## config.mk

```make
export PLATFORM = ihp-sg13g2
export DESIGN_NAME = axi_master_wr_split
export DESIGN_NICKNAME = d
export VERILOG_FILES = /design/src/rtl/axi_master_wr_split.sv
export SDC_FILE = /design/constraint.sdc
export NUM_CORES = 1
export LEC_CHECK = 0
export BUFFER_PORTS_ARGS = -buffer_cell sg13g2_buf_2
export CAP_MARGIN = 20
export CORE_MARGIN = 24
export CORE_UTILIZATION = 40
export DETAILED_ROUTE_END_ITERATION = 8
export PLACE_DENSITY = 0.73
export SLEW_MARGIN = 5
export SYNTH_ARGS = -nofsm -noshare
export SYNTH_HDL_FRONTEND = slang
export SYNTH_SLANG_ARGS = --single-unit
```

## constraint.sdc

```tcl
create_clock -name clk -period 4.8 [get_ports clk]
set_clock_uncertainty 0.2 [all_clocks]
set_input_delay 0.48 -clock clk [delete_from_list [all_inputs] [get_ports clk]]
set_output_delay 0.48 -clock clk [all_outputs]
set_load 0.02 [all_outputs]
```

## src/rtl/axi_master_wr_split.sv

```systemverilog
`default_nettype none
// ============================================================================
// Module   : axi_master_wr_split
// Brief    : Splits one user write into AXI4 INCR bursts of at most MAX_BURST
//            beats that never cross a 4 KB boundary. Beats are pulled from a
//            show-ahead FIFO. Define AXI_BRESP_CHECK_EN to add the sticky
//            wr_err output.
// Revision : 1.0 - initial release
// ============================================================================
module axi_master_wr_split #(
    parameter int         DATA_W    = 64,
    parameter int         ADDR_W    = 30,
    parameter int         MAX_BURST = 16,
    parameter logic [3:0] AXI_ID    = 4'd0
) (
    input  logic                  clk,
    input  logic                  rst_n,
    input  logic                  wr_start,
    input  logic [ADDR_W-1:0]     wr_addr,
    input  logic [15:0]           wr_beats,
    input  logic [DATA_W-1:0]     wr_data,
    input  logic                  wr_data_avail,
    output logic                  wr_data_rd,
    output logic                  wr_ready,
    output logic                  wr_done,
`ifdef AXI_BRESP_CHECK_EN
    output logic                  wr_err,
`endif
    output logic [3:0]            m_axi_awid,
    output logic [ADDR_W-1:0]     m_axi_awaddr,
    output logic [7:0]            m_axi_awlen,
    output logic [2:0]            m_axi_awsize,
    output logic [1:0]            m_axi_awburst,
    output logic                  m_axi_awlock,
    output logic [3:0]            m_axi_awcache,
    output logic [2:0]            m_axi_awprot,
    output logic [3:0]            m_axi_awqos,
    output logic                  m_axi_awvalid,
    input  logic                  m_axi_awready,
    output logic [DATA_W-1:0]     m_axi_wdata,
    output logic [DATA_W/8-1:0]   m_axi_wstrb,
    output logic                  m_axi_wlast,
    output logic                  m_axi_wvalid,
    input  logic                  m_axi_wready,
    input  logic [1:0]            m_axi_bresp,
    input  logic                  m_axi_bvalid,
    output logic                  m_axi_bready
);

    localparam int c_SIZE = $clog2(DATA_W / 8);

    typedef enum logic [2:0] {
        S_IDLE = 3'd0,
        S_CALC = 3'd1,
        S_AW   = 3'd2,
        S_W    = 3'd3,
        S_B    = 3'd4
    } state_t;

    state_t              r_state;
    logic [ADDR_W-1:0]   r_addr;
    logic [15:0]         r_remaining;
    logic [8:0]          r_burst;
    logic [7:0]          r_beat_cnt;
    logic [ADDR_W-1:0]   r_awaddr;
    logic [7:0]          r_awlen;
    logic                r_awvalid;
    logic                r_bready;
    logic                r_wr_done;

    logic [12:0]         w_beats_to_4k;
    logic [16:0]         w_burst;
    logic                w_w_hs;
    logic                w_b_hs;
    logic                w_start_ok;
    logic                w_unused;

    // Burst length is the smallest of what is left, the burst cap and the room to the next 4 KB page.
    always_comb begin
        w_beats_to_4k = (13'h1000 - {1'b0, r_addr[11:0]}) >> c_SIZE;
        w_burst       = {1'b0, r_remaining};
        if (w_burst > 17'(MAX_BURST))
            w_burst = 17'(MAX_BURST);
        if (w_burst > {4'd0, w_beats_to_4k})
            w_burst = {4'd0, w_beats_to_4k};
    end

    assign w_w_hs     = m_axi_wvalid & m_axi_wready;
    assign w_b_hs     = m_axi_bvalid & r_bready;
    assign w_start_ok = (r_state == S_IDLE) && wr_start && (wr_beats != 16'd0);

    always_ff @(posedge clk) begin
        if (!rst_n) begin
            r_state     <= S_IDLE;
            r_addr      <= '0;
            r_remaining <= '0;
            r_burst     <= '0;
            r_beat_cnt  <= '0;
            r_awaddr    <= '0;
            r_awlen     <= '0;
            r_awvalid   <= 1'b0;
            r_bready    <= 1'b0;
            r_wr_done   <= 1'b0;
        end else begin
            r_wr_done <= 1'b0;
            case (r_state)
                S_IDLE: begin
                    if (w_start_ok) begin
                        r_addr      <= {wr_addr[ADDR_W-1:c_SIZE], {c_SIZE{1'b0}}};
                        r_remaining <= wr_beats;
                        r_state     <= S_CALC;
                    end
                end
                S_CALC: begin
                    r_awaddr  <= r_addr;
                    r_awlen   <= 8'(w_burst - 17'd1);
                    r_burst   <= w_burst[8:0];
                    r_awvalid <= 1'b1;
                    r_state   <= S_AW;
                end
                S_AW: begin
                    if (m_axi_awready) begin
                        r_awvalid  <= 1'b0;
                        r_beat_cnt <= '0;
                        r_state    <= S_W;
                    end
                end
                S_W: begin
                    if (w_w_hs) begin
                        r_beat_cnt <= r_beat_cnt + 8'd1;
                        if (r_beat_cnt == r_awlen) begin
                            r_remaining <= r_remaining - {7'd0, r_burst};
                            r_addr      <= r_addr + (ADDR_W'(r_burst) << c_SIZE);
                            r_bready    <= 1'b1;
                            r_state     <= S_B;
                        end
                    end
                end
                S_B: begin
                    if (m_axi_bvalid) begin
                        r_bready <= 1'b0;
                        if (r_remaining == 16'd0) begin
                            r_wr_done <= 1'b1;
                            r_state   <= S_IDLE;
                        end else begin
                            r_state   <= S_CALC;
                        end
                    end
                end
                default: r_state <= S_IDLE;
            endcase
        end
    end

`ifdef AXI_BRESP_CHECK_EN
    logic r_wr_err;

    // Sticky error: cleared only when a new transfer is accepted.
    always_ff @(posedge clk) begin
        if (!rst_n)
            r_wr_err <= 1'b0;
        else if (w_start_ok)
            r_wr_err <= 1'b0;
        else if (w_b_hs && (m_axi_bresp != 2'b00))
            r_wr_err <= 1'b1;
    end

    assign wr_err   = r_wr_err;
    assign w_unused = ^wr_addr[c_SIZE-1:0];
`else
    assign w_unused = ^{m_axi_bresp, wr_addr[c_SIZE-1:0]};
`endif

    assign wr_ready      = (r_state == S_IDLE);
    assign wr_done       = r_wr_done;
    assign m_axi_awid    = AXI_ID;
    assign m_axi_awaddr  = r_awaddr;
    assign m_axi_awlen   = r_awlen;
    assign m_axi_awsize  = 3'(c_SIZE);
    assign m_axi_awburst = 2'b01;
    assign m_axi_awlock  = 1'b0;
    assign m_axi_awcache = 4'b0010;
    assign m_axi_awprot  = 3'b000;
    assign m_axi_awqos   = 4'b0000;
    assign m_axi_awvalid = r_awvalid;
    assign m_axi_wdata   = wr_data;
    assign m_axi_wstrb   = '1;
    assign m_axi_wvalid  = (r_state == S_W) & wr_data_avail;
    assign m_axi_wlast   = (r_beat_cnt == r_awlen) & m_axi_wvalid;
    assign wr_data_rd    = w_w_hs;
    assign m_axi_bready  = r_bready;

endmodule
`default_nettype wire

```

==> results of run 1 <==
==> layout make-up <==
cell class	instances	area (um2)	area share
multi-input cells	564	5470	0.415
flip-flops and latches	94	4600	0.350
repair buffers	162	1340	0.102
clock buffers	17	749	0.0569
tie cells	126	914	0.0694
clock inverters	2	10.9	0.000827
inverters	15	81.6	0.00620
==> cells by family after synthesis <==
| group | after synthesis | synth area share |
|---|---|---|
| compound gates | 184 | 0.161 |
| xor+xnor | 26 | 0.0327 |
| buf+inv | 184 | 0.127 |
| flops | 94 | 0.398 |
| mux | 6 | 0.00942 |
| other cells | 2 | 0.00126 |
| simple gates | 348 | 0.269 |
==> report_power, final <==
group / switching [W] / total, W / internal, W
sequential: 0.0000473 / 0.00120 / 0.00115
clock: 0.000242 / 0.000743 / 0.000500
combinational: 0.000263 / 0.000406 / 0.000143
total: 0.000553 / 0.00235 / 0.00180
==> path summary, 6_finish.rpt <==
| kind | depth (start not counted) | slack (ps) | to | from |
|---|---|---|---|---|
| max | 11 | 2450 | r_addr[20] | wr_beats[11] |
| min | 2 | 90 | m_axi_bready | m_axi_bready |
| max reg2reg | 10 | 2470 | r_addr[20] | m_axi_awlen[3] |
| min reg2reg | 2 | 90 | m_axi_bready | m_axi_bready |
==> cell usage in the layout, fill, tap and decap left out <==
master      n
and2_1     19
nand3_1    31
buf_16     16
nor2_2      1
nor3_2      3
xnor2_1    15
tielo      20
xor2_1     11
o21ai_1    63
nor3_1     21
a221oi_1   22
and3_1     10
inv_1      17
a22oi_1    25
buf_8       1
buf_2      91
nand3b_1    9
nor4_1     10
or2_1      12
and4_1      7
nand4_1    24
a21oi_1    65
or4_1       2
dfrbpq_1   94
tiehi     106
buf_1      71
nor2_1     62
a21o_1      9
nand2_1   110
nor2b_1     8
or3_1       4
nand2b_1   11
nor4_2      4
mux2_1      6
==> metal layers <==
layer,share of wire,global-route usage,vias to the layer above
Metal1,-,-,3044
Metal2,0.53,0.187,2705
Metal3,0.43,0.109,217
Metal4,0.047,0.00341,4
Metal5,0.00015,0,-
==> state kept, by name (all words and copies together), names as in the netlist <==
name           flops
r_remaining       16
r_burst            5
r_addr            27
m_axi_awvalid      1
r_beat_cnt         8
m_axi_bready       1
m_axi_awaddr      27
m_axi_awlen        5
r_state            3
wr_done            1
==> worst max-delay path: stages <==
cell	delay [ps]
buf_2	60
nor4_1	270
nand4_1	280
nand3b_1	130
nand2_1	250
buf_1	210
buf_1	180
buf_1	180
and4_1	130
nor3_1	80
nor3_1	70
==> metrics by stage <==
step	instance area, um2	utilization	hold WS (ps)	worst slack (ps)
after floorplan	12500	-	75.8	2940
after global placement	12400	0.439	79.6	2110
after detailed placement	12400	0.439	89.6	2110
after CTS	13200	0.466	97.3	2390
after global routing	13200	0.466	114	2190
final	13200	0.466	89.1	2450
==> metrics.csv, run 1 <==
stage;metric;value;unit
run_status;status;complete, but fails checks;
run_status;violations;fanout limit;
clock_network;cts_hold_buf;0;
drt;via_count;5970;
clock_network;cts_resized;0;
worst_setup_path;path_class;input port to flop;
synthesis;yosysTopAreaCell;dfrbpq_1;
synthesis;ys_warn_count;1;
clock_network;cts_made_buffers;17;
drt;wl_metal4;1230;um
synthesis;ys_types;35;
global_routing;overflow;0;
sta;tightest_slew;481;ps
clock_network;insertion_delay;300;ps
clock_network;clockBufferDepth;2;
drt;ant_nets;0;
final_layout;fillers;1720;
worst_setup_path;end_kind;flop;
clock_network;cts_setup_buffers;0;
die;start_util;0.409;
placement;place_congestion;0.508;
worst_setup_path;cp-start-kind;input port;
die;rows;44;
synthesis;ys_ff_latch;94;
clock_network;clock-root-buffer;buf_8;
die;core_area;28300;um2
die;die_h;218;um
clock_network;htreeDepth;4;
worst_setup_path;worst-endpoint-required;4780;ps
worst_setup_path;cp.arrival;2320;ps
sta;relSlewSlack;0.808;
synthesis;syn-cell-area;11600;um2
worst_hold_path;hold_class;flop to flop;
die;die-width;218;um
synthesis;synth_ff_type;dfrbpq_1;
synthesis;avgSynthCellArea;13.7;um2
global_routing;first_global_vias;5803;
placement;hpwlAfterDp;20700;um
clock_network;clk_pin_slew;30;ps
worst_setup_path;crit_fanout;8;
drt;wl_per_cell;26.8;um
synthesis;synth_seq_area_share;0.398;
drt;totalWireLength;26300;um
final_layout;num_antenna_cells;0;
sta;post-route-period-util;0.489;
sta;setup_violations;0;
drt;dr.pass1.iters;5;
global_routing;grtUsageTotal;0.0728;
sta;finalMaxSlewViolations;0;
drt;drc_errors;0;
synthesis;synth_commonest_cells;142 x buf_1, 110 x nand2_1, 94 x dfrbpq_1;
power_and_ir_drop;finalPower;0.00235;W
synthesis;yosysMostFrequentCell;buf_1;
sta;rsz0062_at_grt;false;
placement;post-place-cells;961;
synthesis;synth_top_area_frac;0.398;
power_and_ir_drop;p_leak;999;nW
final_layout;fin_cells;980;
sta;drv_fanout;1;
sta;fmax;426;MHz
die;die-area;47500;um2
clock_network;cts_sinks;94;
sta;period_minus_slack;2350;ps
clock_network;cts_tree;done;
final_layout;drive_gt1_frac;0.118;
drt;wl_metal2;13800;um
job;cap_violations;0;
global_routing;grt_pass1_wl;40000;um
power_and_ir_drop;ir_worst_vdd;1720;uV
drt;wl_metal3;11200;um
global_routing;grt_antenna_before_repair;0;
sta;fin_setup_tns;0;ps
placement;port-buffer-count;91;
synthesis;syn_inst;844;
sta;hold_viol;0;
drt;drt_iter0_markers;397;
power_and_ir_drop;p_per_area;178;nW/um2
final_layout;syn_to_final_growth;13.9;%
drt;viasPerCell;6.09;
die;ios;257;
final_layout;finalNetCount;1099;
synthesis;ys_top_cells_by_area;dfrbpq_1 40%, buf_1 8.9%, nand2_1 6.9%;
die;tap_cells;0;
global_routing;grt_max_degree;17;
No activity file was read; power rests on OpenSTA's default activity.
==> run 2, diff against run 1 <==
==> constraint.sdc (replaced) <==
create_clock -name clk -period 2.4 [get_ports clk]
set_clock_uncertainty 0.2 [all_clocks]
set_input_delay 0.24 -clock clk [delete_from_list [all_inputs] [get_ports clk]]
set_output_delay 0.24 -clock clk [all_outputs]
set_load 0.02 [all_outputs]
==> run 2 against run 1 <==
The flow still finishes with violations (fanout limit). Via count up 0.97%. Clock power grew 100%. Highest routed layer is now Metal4. Sequential share of layout area fell by 1.1 points. Design area up 3.1%. Sequential power is 100% higher. Setup slack got worse by 2200 ps. Final cell count rose by 2.9%. Largest cell class unchanged. First-iteration DRC count is 33% lower. Clock-buffer cell count unchanged. Die area unchanged.
==> metrics.csv, run 2 (synthesis gave the netlist of run 1 again) <==
stage;metric;value;unit;change
die;die-area;47500;um2;unchanged
worst_setup_path;end_kind;flop;;
worst_setup_path;crit_fanout;8;;unchanged
worst_setup_path;path_class;input port to flop;;
global_routing;overflow;0;;unchanged
worst_setup_path;reg2reg_from;r_remaining[5];;
die;die_h;218;um;unchanged
global_routing;grt_max_degree;17;;unchanged
final_layout;fin_area;13600;um2;+3.1%
drt;ant_nets;0;;unchanged
die;ios;257;;unchanged
worst_setup_path;cp-start-kind;input port;;
sta;period_minus_slack;2170;ps;
worst_setup_path;r2r_cells;7;;-3
die;tap_cells;0;;unchanged
clock_network;cts_resized;0;;unchanged
final_layout;postLayoutCoreUtil;0.481;;+0.0146
sta;rsz0062_at_grt;false;;
power_and_ir_drop;comb_power_share;0.179;;+0.006
placement;preCtsSetupSlack;285;ps;-1830 ps
job;cap_violations;0;;unchanged
worst_setup_path;cp.arrival;2140;ps;-180 ps
global_routing;grt_pass1_wl;40500;um;+1.3%
power_and_ir_drop;ir_worst_vdd;15200;uV;+790%
drt;totalWireLength;26400;um;+0.32%
placement;hpwlAfterDp;21000;um;+1.2%
power_and_ir_drop;seqPwrFrac;0.507;;-0.004
global_routing;grt_antenna_before_repair;0;;unchanged
sta;tightest_slew;474;ps;-6.84 ps
placement;place_area;12500;um2;+0.42%
final_layout;finalNetCount;1127;;+2.5%
worst_hold_path;min_from;wr_beats[5];;
final_layout;fillers;1722;;+0.12%
die;rows;44;;unchanged
worst_setup_path;r2r_slack;330;ps;-2140 ps
die;core_area;28300;um2;unchanged
final_layout;drive_gt1_frac;0.120;;+0.00167
run_status;violations;fanout limit;;
sta;fmax;461;MHz;
sta;drv_fanout;1;;unchanged
clock_network;cts_sinks;94;;unchanged
final_layout;final_cell_mix;110 x nand2_1, 106 x tiehi, 96 x buf_2, 94 x dfrbpq_1, 72 x buf_1;;
worst_hold_path;hold_class;input port to flop;;
sta;post-route-period-util;0.903;;
placement;port-buffer-count;91;;unchanged
clock_network;insertion_delay;300;ps;about the same
final_layout;final-seq-area;4600;um2;unchanged
final_layout;fin_cells;1008;;+2.9%
worst_setup_path;r2r-end;m_axi_awlen[2];;
clock_network;clock-root-buffer;buf_8;;
power_and_ir_drop;switching_share;0.236;;+0.000577
final_layout;num_antenna_cells;0;;unchanged
clock_network;clk_pin_slew;30;ps;about the same
drt;drt_iter0_markers;267;;-33%
drt;viasPerCell;5.98;;-1.8%
power_and_ir_drop;p_per_area;349;nW/um2;+95%
sta;fin_setup_tns;0;ps;unchanged
sta;finalMaxSlewViolations;0;;unchanged
run_status;status;complete, but fails checks;;
placement;post-place-cells;967;;+0.62%
sta;setup_violations;0;;unchanged
worst_hold_path;hold_depth;3;;+1
final_layout;multi_input_area;5470;um2;unchanged
die;start_util;0.409;;unchanged
drt;drc_errors;0;;unchanged
clock_network;htreeDepth;4;;unchanged
drt;wl_per_cell;26.2;um;-2.5%
power_and_ir_drop;switching_power;0.00112;W;+100%
clock_network;clockBufferDepth;2;;unchanged
worst_setup_path;worst-endpoint-required;2370;ps;-2410 ps
power_and_ir_drop;clkPwrFrac;0.314;;-0.002
power_and_ir_drop;p_leak;975;nW;-2.5%
sta;fin_ws;233;ps;-2220 ps
clock_network;cts_tree;done;;
final_layout;syn_to_final_growth;17.5;%;
power_and_ir_drop;intPower;0.00362;W;+100%
global_routing;first_global_vias;6043;;+4.1%
clock_network;cts_made_buffers;17;;unchanged
global_routing;grtUsageTotal;0.0732;;+0.000446
sta;relSlewSlack;0.811;;+0.00273
worst_hold_path;hold_end;r_remaining[5];;
final_layout;final_common_cell;nand2_1;;
drt;dr.pass1.iters;5;;unchanged
drt;via_count;6028;;+0.97%
placement;place_congestion;0.510;;+0.24%
sta;hold_viol;0;;unchanged
die;die-width;218;um;unchanged
## run 2: cell count changes in the layout (fill, tap and decap cells not counted)
| cell | previous run | this run |
|---|---|---|
| buf_2 | 91 | 96 |
| buf_1 | 71 | 72 |
| dlygate4sd3_1 | 0 | 22 |
## run 2: power by group through the flow
| stage | clock network (W) | logic [W] | registers (W) |
|---|---|---|---|
| floorplan | 0 | 0.000664 | 0.00240 |
| global placement | 0 | 0.000803 | 0.00242 |
| detailed placement | 0 | 0.000811 | 0.00242 |
| CTS | 0.00151 | 0.000836 | 0.00240 |
| global route | 0.00157 | 0.000944 | 0.00241 |
| finish | 0.00149 | 0.000846 | 0.00240 |
## run 2: layer usage
metal / global-route usage / wire length (um) / up-vias
Metal3: 0.110 / 11300 / 194
Metal1: - / - / 3092
Metal4: 0.00304 / 1000 / 0
Metal2: 0.189 / 14100 / 2742
Metal5: 0 / 0 / -
## run 2: layout make-up
class / count / share of cell area
Multi-Input combinational cell: 564 / 0.403
Sequential cell: 94 / 0.339
Timing Repair Buffer: 190 / 0.129
Tie cell: 126 / 0.0673
Clock buffer: 17 / 0.0552
Inverter: 15 / 0.00601
Clock inverter: 2 / 0.000802
## run 2: repair_timing
item / 4_1_cts / 5_1_grt
setup buffers: 0 / 0
endpoints found under the hold margin: 21 / 1
hold buffers: 21 / 1
## run 2: how the worst max path moves through the flow
stage	slack [ps]	end	startpoint
2_1_floorplan	690	r_addr[17]	r_state[1]
3_3_place_gp	290	r_addr[11]	wr_beats[11]
3_5_place_dp	280	r_addr[11]	wr_beats[11]
4_1_cts	210	r_addr[16]	wr_beats[11]
5_1_grt	60	r_remaining[5]	wr_beats[11]
6_report	230	r_addr[16]	wr_beats[11]
## run 2: critical path: stages
cell and delay, ps:
dlygate4sd3_1 360, buf_2 90, nor4_1 270, nand4_1 280, nand3b_1 180, and2_1 250, buf_1 190, nor2_1 60
a221oi_1 160, nor2_1 60
## run 2: per-stage QoR
| step | total power (W) | hold WS, ps |
|---|---|---|
| 4_1_cts | 0.00475 | 1.99 |
| 5_1_grt | 0.00493 | 6.59 |
| 6_report | 0.00474 | 12.2 |
| 2_1_floorplan | 0.00306 | 75.8 |
| 3_5_place_dp | 0.00323 | 82.5 |
| 3_3_place_gp | 0.00322 | 79.9 |
